<file path="config.mk">
export PLATFORM = ihp-sg13g2
export DESIGN_NAME = ponteh_ctrl
export DESIGN_NICKNAME = d
export VERILOG_FILES = /design/src/rtl/ponteh_ctrl.sv
export SDC_FILE = /design/constraint.sdc
export NUM_CORES = 1
export LEC_CHECK = 0
export BUFFER_PORTS_ARGS = -buffer_cell sg13g2_buf_2
export CAP_MARGIN = 10
export CORE_AREA = 20 20 83 86
export CTS_CLUSTER_SIZE = 6
export DETAILED_ROUTE_END_ITERATION = 8
export DIE_AREA = 0 0 103 106
export GPL_TIMING_DRIVEN = 0
export PLACE_DENSITY = 0.38
export REMOVE_ABC_BUFFERS = 1
export SLEW_MARGIN = 30
export SYNTH_ARGS = -nofsm -noshare
export SYNTH_HDL_FRONTEND = slang
export SYNTH_SLANG_ARGS = --single-unit
</file>
<file path="constraint.sdc">
create_clock -name CLK -period 0.8 [get_ports CLK]
set_clock_uncertainty 0.15 [all_clocks]
set_input_delay 0.08 -clock CLK [delete_from_list [all_inputs] [get_ports CLK]]
set_output_delay 0.08 -clock CLK [all_outputs]
set_load 0.05 [all_outputs]
</file>
<file path="src/rtl/ponteh_ctrl.sv">
// ponteh_ctrl: PWM H-bridge controller driven by a small register-write bus.
// A 2-bit register select (RGT) and a 2-bit value (VLR) program the rotation
// direction and the duty level. The block drives two bridge-leg enables:
// SH (clockwise) and SA (counter-clockwise).
// FR is an asynchronous brake input; it is synchronised and forces both legs off.
// Optional feature macro: PONTEH_DEADTIME_EN. When defined, a change of direction
// inserts DEAD_CYCLES cycles with both legs off. When undefined, a direction
// change takes effect on the next edge.
module ponteh_ctrl #(
  parameter int PWM_STEP    = 1,
  parameter int DEAD_CYCLES = 2
) (
  input  logic       CLK,
  input  logic       RST,
  input  logic [1:0] RGT,
  input  logic [1:0] VLR,
  input  logic       FR,
  output logic       SA,
  output logic       SH
);

  localparam int PERIOD = 3 * PWM_STEP;
  localparam int CW     = $clog2(PERIOD);
  localparam int TW     = CW + 2;
  localparam logic [CW-1:0] CNT_LAST  = CW'(PERIOD - 1);
  localparam logic [3:0]    DEAD_LOAD = 4'(DEAD_CYCLES);

  localparam logic [1:0] REG_NONE = 2'b00;
  localparam logic [1:0] REG_DIR  = 2'b01;
  localparam logic [1:0] REG_DUTY = 2'b10;
  localparam logic [1:0] REG_STOP = 2'b11;

  localparam logic [1:0] DIR_CW  = 2'b01;
  localparam logic [1:0] DIR_CCW = 2'b10;

  logic [1:0]    dir_r;
  logic [1:0]    duty_r;
  logic [CW-1:0] cnt_r;
  logic          brk_meta_r;
  logic          brk_sync_r;
  logic          sa_r;
  logic          sh_r;

  logic [1:0]    dir_n_s;
  logic [1:0]    duty_n_s;
  logic          dir_wr_s;
  logic [TW-1:0] thr_s;
  logic          pwm_on_s;
  logic          dead_ok_s;

  // Decode the bus write into the post-write register values used by this edge
  always_comb begin
    dir_n_s  = dir_r;
    duty_n_s = duty_r;
    dir_wr_s = 1'b0;
    case (RGT)
      REG_NONE: begin
        dir_n_s  = dir_r;
        duty_n_s = duty_r;
      end
      REG_DIR: begin
        dir_n_s  = VLR;
        dir_wr_s = 1'b1;
      end
      REG_DUTY: begin
        duty_n_s = VLR;
      end
      REG_STOP: begin
        dir_n_s  = 2'b00;
        duty_n_s = 2'b00;
      end
      default: begin
        dir_n_s  = dir_r;
        duty_n_s = duty_r;
      end
    endcase
  end

  // PWM comparison against the new duty so a duty write acts on the same edge
  always_comb begin
    thr_s    = TW'(duty_n_s) * TW'(PWM_STEP);
    pwm_on_s = (TW'(cnt_r) < thr_s);
  end

  // Direction and duty registers
  always_ff @(posedge CLK or posedge RST) begin
    if (RST) begin
      dir_r  <= 2'b00;
      duty_r <= 2'b00;
    end else begin
      dir_r  <= dir_n_s;
      duty_r <= duty_n_s;
    end
  end

  // Free-running PWM counter; writes never realign the period
  always_ff @(posedge CLK or posedge RST) begin
    if (RST) begin
      cnt_r <= {CW{1'b0}};
    end else if (cnt_r == CNT_LAST) begin
      cnt_r <= {CW{1'b0}};
    end else begin
      cnt_r <= cnt_r + CW'(1);
    end
  end

  // Two-flop synchroniser for the asynchronous brake request
  always_ff @(posedge CLK or posedge RST) begin
    if (RST) begin
      brk_meta_r <= 1'b0;
      brk_sync_r <= 1'b0;
    end else begin
      brk_meta_r <= FR;
      brk_sync_r <= brk_meta_r;
    end
  end

`ifdef PONTEH_DEADTIME_EN
  logic [3:0] dead_r;
  logic [3:0] dead_n_s;

  // Dead-time reload on a real direction change, otherwise count down to zero
  always_comb begin
    dead_n_s = dead_r;
    if (dir_wr_s && (VLR != dir_r)) begin
      dead_n_s = DEAD_LOAD;
    end else if (dead_r != 4'd0) begin
      dead_n_s = dead_r - 4'd1;
    end else begin
      dead_n_s = 4'd0;
    end
  end

  // Dead-time counter register
  always_ff @(posedge CLK or posedge RST) begin
    if (RST) begin
      dead_r <= 4'd0;
    end else begin
      dead_r <= dead_n_s;
    end
  end

  assign dead_ok_s = (dead_n_s == 4'd0);
`else
  logic unused_dead_s;
  logic unused_dirwr_s;

  assign unused_dead_s  = ^DEAD_LOAD;
  assign unused_dirwr_s = dir_wr_s;
  assign dead_ok_s      = 1'b1;
`endif

  // Registered leg enables; a single DIR value keeps the legs mutually exclusive
  always_ff @(posedge CLK or posedge RST) begin
    if (RST) begin
      sh_r <= 1'b0;
      sa_r <= 1'b0;
    end else begin
      sh_r <= (dir_n_s == DIR_CW)  & pwm_on_s & ~brk_sync_r & dead_ok_s;
      sa_r <= (dir_n_s == DIR_CCW) & pwm_on_s & ~brk_sync_r & dead_ok_s;
    end
  end

  assign SH = sh_r;
  assign SA = sa_r;

endmodule

</file>
Word level (Yosys, flattened, before mapping)
Cells that the tools add are included.
{"block": "totals", "register_bits": 10, "inputBits": 7, "out_inout_bits": 2, "wordCells": 23}
{"block": "classes", "add_sub_neg": 1, "magnitude_cmp": 1, "n_eq_ne": 6, "muxes": 3, "bitwise": 5}
{"op": "== test 2 bit, second input constant", "count": 4}
{"op": "one-hot mux 2 bit (2 select lines)", "count": 2}
{"op": "AND 1 bit", "count": 4}
{"op": "== test 2 x 1 -> 1 bit, second input constant", "count": 2}
{"op": "adder 2 x 1 -> 2 bit, second input constant", "count": 1}
{"op": "less-than comparator 2 bit", "count": 1}
{"op": "two-way mux 2 bit", "count": 1}
{"op": "inverter 1 bit", "count": 1}

Longest topological paths before layout
Gate-level depths: netlist of the first run.
{"block": "depth", "word_depth": 5, "ltp_mapped": 5, "mapped_depth_nobuf": 4}

Worst setup path after synthesis of the first run
OpenSTA, ideal clock, no wires.
{"block": "synth_path", "kind": "register to register", "from": "register cnt_r[0]", "to": "register sa_r, in the netlist SA", "setup_ps": 124, "arrival_ps": 549, "required_time_ps": 526, "slack_ps": -23, "stages_incl_launch_ff": 5, "path_buffers": 0, "period_less_slack_ps": 823, "path_cell_list": "dfrbpq_1 > inv_1 > a21o_1 > a221oi_1 > nor2_1"}
{"block": "synth_via", "elab_chain_cells": 3}
{"element": "start: declaration", "line_no": "38", "rtl": "logic [CW-1:0] cnt_r;"}
{"element": "start signal: assignment", "line_no": "99", "rtl": "cnt_r <= {CW{1'b0}};"}
{"element": "start signal: assignment", "line_no": "101", "rtl": "cnt_r <= {CW{1'b0}};"}
{"element": "start signal: assignment", "line_no": "103", "rtl": "cnt_r <= cnt_r + CW'(1);"}
{"element": "less-than comparator 2 bit", "line_no": "82", "rtl": "pwm_on_s = (TW'(cnt_r) < thr_s);"}
{"element": "AND 1 bit (2 in a row)", "line_no": "160", "rtl": "sa_r <= (dir_n_s == DIR_CCW) & pwm_on_s & ~brk_sync_r & dead_ok_s;"}
{"element": "end signal: assignment", "line_no": "160"}
{"element": "end: declaration", "line_no": "41", "rtl": "logic sa_r;"}
No other way between the ends.

Worst setup path after layout of the first run
{"block": "layout_path", "from": "register cnt_r[0]", "to": "register sh_r, in the netlist SH"}
{"block": "layout_via", "elab_chain_cells": 3}
{"element": "less-than comparator 2 bit", "line_no": "82"}
{"element": "AND 1 bit (2 in a row)", "line_no": "159", "rtl": "sh_r <= (dir_n_s == DIR_CW) & pwm_on_s & ~brk_sync_r & dead_ok_s;"}
{"element": "end signal: assignment", "line_no": "159"}
{"element": "end: declaration", "line_no": "42", "rtl": "logic sh_r;"}
No other way between the ends.

==> results.cfg, run 1 <==
[run_status]
status = complete, but fails checks
violations = hold timing, setup timing

[run]
cap_violations = 0

[final_layout]
syn_to_final_growth_pct = 15.45
n_fill_cell = 271
diodes = 0
fin_cells = 59
drive_above_1_share = 0.2542
nNetsFinal = 68

[route]
vias_per_cell = 5.678
drtAntennaViolNets = 0
wl_um = 1315
firstDrtPassIters = 2
route.metal4.wl_um = 0
wl_metal3_um = 691
drcViolationCount = 0
wl_metal2_um = 623
vias = 335
post_drt_wl_per_cell_um = 22.29
drtIter0Drc = 22

[clock_network]
worstSkewPairLatency_ns = 0.15
clockBufferDepth = 2
clock_sinks = 10
h-tree-depth = 1
ctsHoldBuffers = 1
clk_pin_slew_worst_paths_ns = 0.05
cts_buffers = 3
ctsRootBufferMaster = buf_2
cts_tree = done

[setup_path]
critPathBufInv = 1
cp.required_ns = 0.68
crit_arrival_ns = 0.75
crit_type = flop to flop
worst_r2r_path_depth = 4
crit_cells = 4
crit_fanout = 4
r2r_slack_ns = -0.07
slowest_delay_ns = 0.21
worstPathCellList = inv_2, a21o_1, a221oi_1, a21oi_1
slowest_stage = dfrbpq_2
endpoint_kind = flop
crit_family = compound AO/OA/AOI/OAI gates
crit_path_start_kind = flop

[timing]
rsz0062_at_grt = yes
slew_headroom = 0.9116
setup_ws_ns = -0.06560
maxSlewViolCount = 0
post-route-period-util = 1.082
drv_fanout = 0
fmax_mhz = 1155
period_needed_ns = 0.8656
holdWs_ns = -0.01655
hold_viol_final = 3
final-setup-viol-count = 2
worst_slew_pin_slew_ns = 0.2217

[floorplan]
die_area_um2 = 10920
die_x_um = 103
core-area_um2 = 3774
taps = 0
dieHeight_um = 106
row_count = 16
start_util = 0.2178
io_pins = 9

[placement]
gp_congestion = 0.4870
place_hpwl_um = 1059
dp_cells = 53
numPortBuffers = 8

[yosys]
synth_cells = 44
ys_seq_area_frac = 0.5961
yosysWarnings = 1
ys_types = 16
syn_avg_cell_area_um2 = 18.68
syn_area_um2 = 821.9
synth_seq_cells = 10

[grt]
grt_pass1_wl_um = 2188
grt_max_degree = 9
grt_use_total = 0.01984
grt_pass1_vias = 376
antenna_found_initial = 0
grt-ovfl-total = 0

[power]
peakVddDrop_mv = 2.645
total_power_mw = 0.9377
p_leak_nw = 178.7
powerDensity_nw_per_um2 = 988.1

[min_path]
hold_depth = 3
hold_class = primary input to flop
per-stage QoR:
stage / utilization / setup WS [ns] / area (um2) / hold WS (ns) / setup TNS, ns
detailed placement: 0.2346 / -0.2547 / 885.4 / 0.02183 / -0.5357
finish: 0.2514 / -0.06560 / 948.9 / -0.01655 / -0.1260
CTS: 0.2514 / -0.06588 / 948.9 / -0.01781 / -0.1282
global route: 0.2514 / -0.1299 / 948.9 / -0.01922 / -0.2520
floorplan: - / -0.02340 / 798.3 / -0.03777 / -0.04002
global placement: 0.2308 / -0.1445 / 870.9 / 0.02279 / -0.2800
worst register-to-register path: cells and delay by family, from the launching register on:
kind                   cells  stage delay [ns]
AO/OA/AOI/OAI              3             0.35
buffers and inverters      1             0.03
flip-flops                 1             0.21
per-layer routing:
layer	global-route usage	part of all wire	vias to the layer above
Metal1	-	-	186
Metal2	0.04184	0.47	149
Metal3	0.03785	0.53	0
Metal4	0	0	0
Metal5	0	0	-
state kept, by name, indices dropped and copies added (netlist names):
name / cells
SH: 1
brk_sync_r: 1
brk_meta_r: 1
dir_r: 2
SA: 1
cnt_r: 2
duty_r: 2
final timing paths:
path,from,end
worst min-delay path,RGT[0],dir_r[0]
worst max register to register,cnt_r[0],SH
min in group asynchronous,RST,duty_r[0]
worst max-delay path,cnt_r[0],SH
max in group asynchronous,RST,SH
worst min register to register,brk_meta_r,brk_sync_r
kinds of logic after synthesis:
| group | synth area share |
|---|---|
| buf+inv | 0.05519 |
| compound gates | 0.1170 |
| flops | 0.5961 |
| simple gates | 0.2075 |
| mux | 0.02428 |
cell usage after synthesis:
cell type  number  area, um2
or3_1           1      12.70
nand2_1         3      21.77
dfrbpq_1       10      489.9
inv_1           4      21.77
a21o_1          2      25.40
nor2b_1         4      36.29
buf_8           1      23.59
a21oi_1         2      18.14
a221oi_1        1      14.52
mux2_2          1      19.96
nand2b_1        3      27.22
a22oi_1         1      10.85
nor2_1          5      36.29
nor4_1          1      10.89
nand3b_1        2      25.40
o21ai_1         3      27.22
cell type report:
cell class | count | area [um2] | share of cell area
Clock buffer | 3 | 27.22 | 0.02868
Inverter | 4 | 23.59 | 0.02486
Multi-Input combinational cell | 29 | 286.7 | 0.3021
Sequential cell | 10 | 491.7 | 0.5182
Timing Repair Buffer | 13 | 119.8 | 0.1262
what timing repair did:
item,CTS,global route
endpoints found under the hold margin,4,3
pin swaps,3,1
gates resized for setup,3,0
setup endpoints to repair,2,2
gates cloned,0,0
setup buffers,2,0
layout by cell type (no fill, tap or decap), drive strengths merged:
cell type,synthesis,layout
buf,1,15
dfrbpq,10,10
nor2,5,5
nor2b,4,4
inv,4,4
nand2,3,3
o21ai,3,3
nand2b,3,3
a21o,2,2
nand3b,2,2
a21oi,2,2
mux2,1,1
nor4,1,1
or3,1,1
a221oi,1,1
a22oi,1,1
dlygate4sd3,0,1
power by group:
part | switching, mW | total, mW | internal (mW)
logic | 0.0352 | 0.0701 | 0.0349
clock network | 0.0914 | 0.166 | 0.0744
registers | 0.00779 | 0.702 | 0.694
total | 0.134 | 0.938 | 0.803
Power figures use the tool's default switching activity.
==> run 2: changes to the inputs <==
CELL_PAD_IN_SITES_DETAIL_PLACEMENT = 0   (was not set)
CELL_PAD_IN_SITES_GLOBAL_PLACEMENT = 1   (was not set)
PLACE_DENSITY = 0.45   (was 0.38)
==> run 2 against run 1 <==
Effect of this change: sequential power is essentially flat; via count rose by 6.0%; largest power group unchanged; first-iteration DRC count down 64%; the flow still finishes with violations (hold timing, setup timing); flip-flop and latch count did not move; sequential share of layout area is 1.7 points lower; fmax grew 3.8%.
==> results.cfg, run 2 (same netlist as run 1, synthesis figures left out) <==
[timing]
setup-tns-final_ns = -0.06717
fmax_mhz = 1199
drv_fanout = 0
post-route-period-util = 1.043
maxSlewViolCount = 0
setup_ws_ns = -0.03405
rsz0062_at_grt = yes
period_needed_ns = 0.8341
holdWs_ns = -0.02632
hold_viol_final = 4
worst_slew_pin_slew_ns = 0.2251
slew_headroom = 0.9102
final-setup-viol-count = 2

[route]
vias_per_cell = 5.726
wl_um = 1405
firstDrtPassIters = 3
drtIter0Drc = 8
drtAntennaViolNets = 0
drcViolationCount = 0
vias = 355
post_drt_wl_per_cell_um = 22.66

[floorplan]
row_count = 16
start_util = 0.2178
io_pins = 9
dieHeight_um = 106
core-area_um2 = 3774
die_area_um2 = 10920
die_x_um = 103
taps = 0

[clock_network]
clock_sinks = 10
cts_tree = done
cts_buffers = 3
clockBufferDepth = 2
worstSkewPairLatency_ns = 0.16
ctsRootBufferMaster = buf_2
clk_pin_slew_worst_paths_ns = 0.06
ctsHoldBuffers = 1
h-tree-depth = 1

[setup_path]
cp.required_ns = 0.69
crit_arrival_ns = 0.73
crit_type = flop to flop
endpoint_kind = flop
crit_fanout = 3
crit_path_start_kind = flop

[grt]
grt-ovfl-total = 0
grt_pass1_vias = 389
grt_use_total = 0.02052
antenna_found_initial = 0
grt_max_degree = 9
grt_pass1_wl_um = 2332

[run_status]
status = complete, but fails checks
violations = hold timing, setup timing

[final_layout]
top_regs = cnt_r: 2 flops, dir_r: 2 flops, duty_r: 2 flops
nNetsFinal = 71
diodes = 0
layout_common_cells = buf_2, dfrbpq_1, nor2_1, buf_1
fin_cells = 62
mostFrequentLayoutCell = buf_2
drive_above_1_share = 0.3065
syn_to_final_growth_pct = 20.75

[power]
peakVddDrop_mv = 3.994
powerDensity_nw_per_um2 = 958.3
p_leak_nw = 176.2
total_power_mw = 0.9511

[placement]
dpl_worst_slack_ns = -0.2397
gp_congestion = 0.4760
dp_cells = 53
place_hpwl_um = 1071
numPortBuffers = 8

[min_path]
hold_class = primary input to flop

[run]
cap_violations = 0
==> run 2: changes by cell type in the layout (fill, tap and decap cells not counted), sizes merged <==
cell	delta
buf	+3
==> run 2: final cells by class <==
type	count	area, um2
fill	269	2781
sequential	10	497.1
multi-input combinational	29	286.7
timing repair buffer	16	157.9
clock buffer	3	27.22
inverter	4	23.59
==> run 2: through the flow <==
stage	hold WS (ns)	cell area (um2)	utilization
final	-0.02632	992.5	0.2630
after global routing	-0.02766	992.5	0.2630
after CTS	-0.03199	954.4	0.2529
after detailed placement	0.02203	885.4	0.2346
after global placement	0.02295	870.9	0.2308
after floorplan	-0.03777	798.3	-
==> run 2: worst paths after layout <==
kind	slack, ns	depth (start not counted)	startpoint	end
worst min register to register	0.05	0	brk_meta_r	brk_sync_r
worst max register to register	-0.03	4	cnt_r[0]	SA
worst min-delay path	-0.03	3	RGT[0]	dir_r[0]
max in group asynchronous	0.18	3	RST	SH
worst max-delay path	-0.03	4	cnt_r[0]	SA
min in group asynchronous	0.03	2	RST	dir_r[1]
==> run 2: worst max-delay path, cell delays in order (launching register included) <==
cell	delay, ns
dfrbpq_2	0.22
inv_2	0.03
a21o_1	0.10
a221oi_1	0.16
nor2_1	0.06
==> run 2: per-layer routing <==
| layer | track usage | wire (um) |
|---|---|---|
| Metal5 | 0 | 0 |
| Metal4 | 0 | 0 |
| Metal3 | 0.03621 | 673 |
| Metal2 | 0.04736 | 732 |
==> run 2: what timing repair did <==
item                                    CTS  global route
pin swaps                                 3             2
endpoints found under the setup margin    2             2
setup buffers                             2             3
endpoints found under the hold margin     5             2
gates resized for setup                   6             2
==> run 2: where the power goes <==
part | total (mW) | internal, mW | switching (mW)
clock network | 0.177 | 0.0747 | 0.103
logic | 0.0703 | 0.0349 | 0.0354
registers | 0.703 | 0.696 | 0.00778
==> run 3: changes to the inputs <==
HOLD_SLACK_MARGIN = 0.05   (was not set)
REMOVE_ABC_BUFFERS = not set   (was 1)
==> run 3 against run 2 <==
Effect of this change: flip-flop and latch count unchanged; combinational power increased by 9.2%; clock power rose by 8%; via count fell by 3.4%; sequential share of layout area grew 0.37 points; the flow still finishes with violations (hold timing, setup timing); power is 2.1% higher; count of clock-buffer cells in the layout up 1; final cell count shrank 3.2%; global-route usage is 0.17 points lower; register-to-register slack lost 0.04 ns; wire length shrank 9.1%.
==> results.cfg, run 3 (same netlist as run 1, synthesis figures left out) <==
[power]
netSwitchingPower_mw = 0.1458
p_seq_frac = 0.724
p_int_mw = 0.8249
p_leak_nw = 177.7
clkPwrFrac = 0.197
p_comb_frac = 0.079
peakVddDrop_mv = 2.561
powerDensity_nw_per_um2 = 989.1
swShare = 0.1502
total_power_mw = 0.9709

[setup_path]
crit_fanout = 4
worst_r2r_path_depth = 4
r2r_slack_ns = -0.08
cp.required_ns = 0.69
timing.rr.end = SH
crit_path_start_kind = flop
endpoint_kind = flop
crit_type = flop to flop
crit_arrival_ns = 0.77
crit-reg2reg-launch = cnt_r[0]

[floorplan]
taps = 0
start_util = 0.2178
dieHeight_um = 106
die_x_um = 103
core-area_um2 = 3774
row_count = 16
io_pins = 9
die_area_um2 = 10920

[min_path]
hold_class = primary input to flop
hold_end = duty_r[1]
worstHoldStart = VLR[1]
hold_depth = 3

[grt]
antenna_found_initial = 0
grt_max_degree = 9
grt_use_total = 0.01878
grt_pass1_wl_um = 2095
grt_pass1_vias = 348
grt-ovfl-total = 0

[clock_network]
ctsHoldBuffers = 2
ctsRootBufferMaster = buf_2
clk_pin_slew_worst_paths_ns = 0.06
cts_buffers = 3
worstSkewPairLatency_ns = 0.15
h-tree-depth = 1
cts_tree = done
clockBufferDepth = 2
clock_sinks = 10

[placement]
place_hpwl_um = 1020
numPortBuffers = 7
gp_congestion = 0.4576

[timing]
final-setup-viol-count = 2
worst_slew_pin_slew_ns = 0.2332
rsz0062_at_grt = yes
drv_fanout = 0
holdWs_ns = -0.01485
post-route-period-util = 1.097
fmax_mhz = 1139
period_needed_ns = 0.8778
hold_viol_final = 2
setup-tns-final_ns = -0.1448
setup_ws_ns = -0.07776
slew_headroom = 0.9070
maxSlewViolCount = 0

[route]
drcViolationCount = 0
firstDrtPassIters = 2
vias = 343
drtAntennaViolNets = 0
vias_per_cell = 5.717
post_drt_wl_per_cell_um = 21.28
drtIter0Drc = 67
wl_um = 1277

[run]
cap_violations = 0

[final_layout]
diodes = 0
layout_common_cells = buf_2, dfrbpq_1, nor2_1
n_fill_cell = 263
mostFrequentLayoutCell = buf_2
syn_to_final_growth_pct = 19.43
drive_above_1_share = 0.2667
nNetsFinal = 68
top_regs = cnt_r: 2 flops, dir_r: 2 flops, duty_r: 2 flops

[run_status]
status = complete, but fails checks
violations = hold timing, setup timing

[yosys]
synth_fp_nets = 51
run 3: cell types whose count changed in the layout (fill, tap and decap cells not counted), sizes merged:
cell         previous run  this run
dlygate4sd3             1         2
buf                    18        15
run 3: worst max path at each step:
stage	cells after the start	to	startpoint	slack (ns)
2_1_floorplan	4	SH	cnt_r[0]	0.01
3_3_place_gp	5	SH	RGT[1]	-0.12
3_5_place_dp	6	SH	RGT[0]	-0.21
4_1_cts	4	SH	cnt_r[0]	-0.09
5_1_grt	4	SH	duty_r[0]	-0.14
6_report	4	SH	cnt_r[0]	-0.08
run 3: area by class of cell:
| cell class | count | area [um2] | share of cell area |
|---|---|---|---|
| Buffer | 1 | 23.59 | 0.02403 |
| Clock buffer | 4 | 34.47 | 0.03512 |
| Inverter | 4 | 23.59 | 0.02403 |
| Multi-Input combinational cell | 29 | 286.7 | 0.2921 |
| Sequential cell | 10 | 495.3 | 0.5046 |
| Timing Repair Buffer | 12 | 117.9 | 0.1201 |
run 3: worst max-delay path, cell delays in order, from the launching register on:
cell and delay, ns:
dfrbpq_2 0.22, inv_2 0.03, a21o_1 0.11, a221oi_1 0.18, a21oi_1 0.07
run 3: routing by layer:
metal,wire [um],global-route usage,share of wire,vias up
Metal5,0,0,0,-
Metal4,26,0,0.020,0
Metal3,563,0.02765,0.44,4
Metal2,686,0.05103,0.54,152
Metal1,-,-,-,187
run 3: timing repair:
action                                  in CTS  in global routing
cloned                                       0                  0
endpoints found under the setup margin       2                  2
hold endpoints to repair                     8                  5
pin swaps                                    0                  2
setup buffers                                0                  1
resized for setup                            0                  2
run 3: power groups by stage:
stage	Clock, mW	Sequential [mW]	Combinational (mW)
finish	0.192	0.703	0.0768
global route	0.216	0.702	0.0845
CTS	0.194	0.700	0.0758
detailed placement	0	0.711	0.0698
global placement	0	0.711	0.0699
floorplan	0	0.713	0.0425
run 3: per-stage QoR:
step	cell area, um2	cells	hold WS, ns	setup slack, ns	utilization
2_1_floorplan	825.6	44	-0.03777	0.01236	-
3_3_place_gp	889.1	51	0.02141	-0.1210	0.2356
3_5_place_dp	903.6	53	0.02330	-0.2063	0.2394
4_1_cts	970.7	59	-0.02146	-0.09025	0.2572
5_1_grt	981.6	60	-0.01530	-0.1366	0.2601
6_report	981.6	60	-0.01485	-0.07776	0.2601
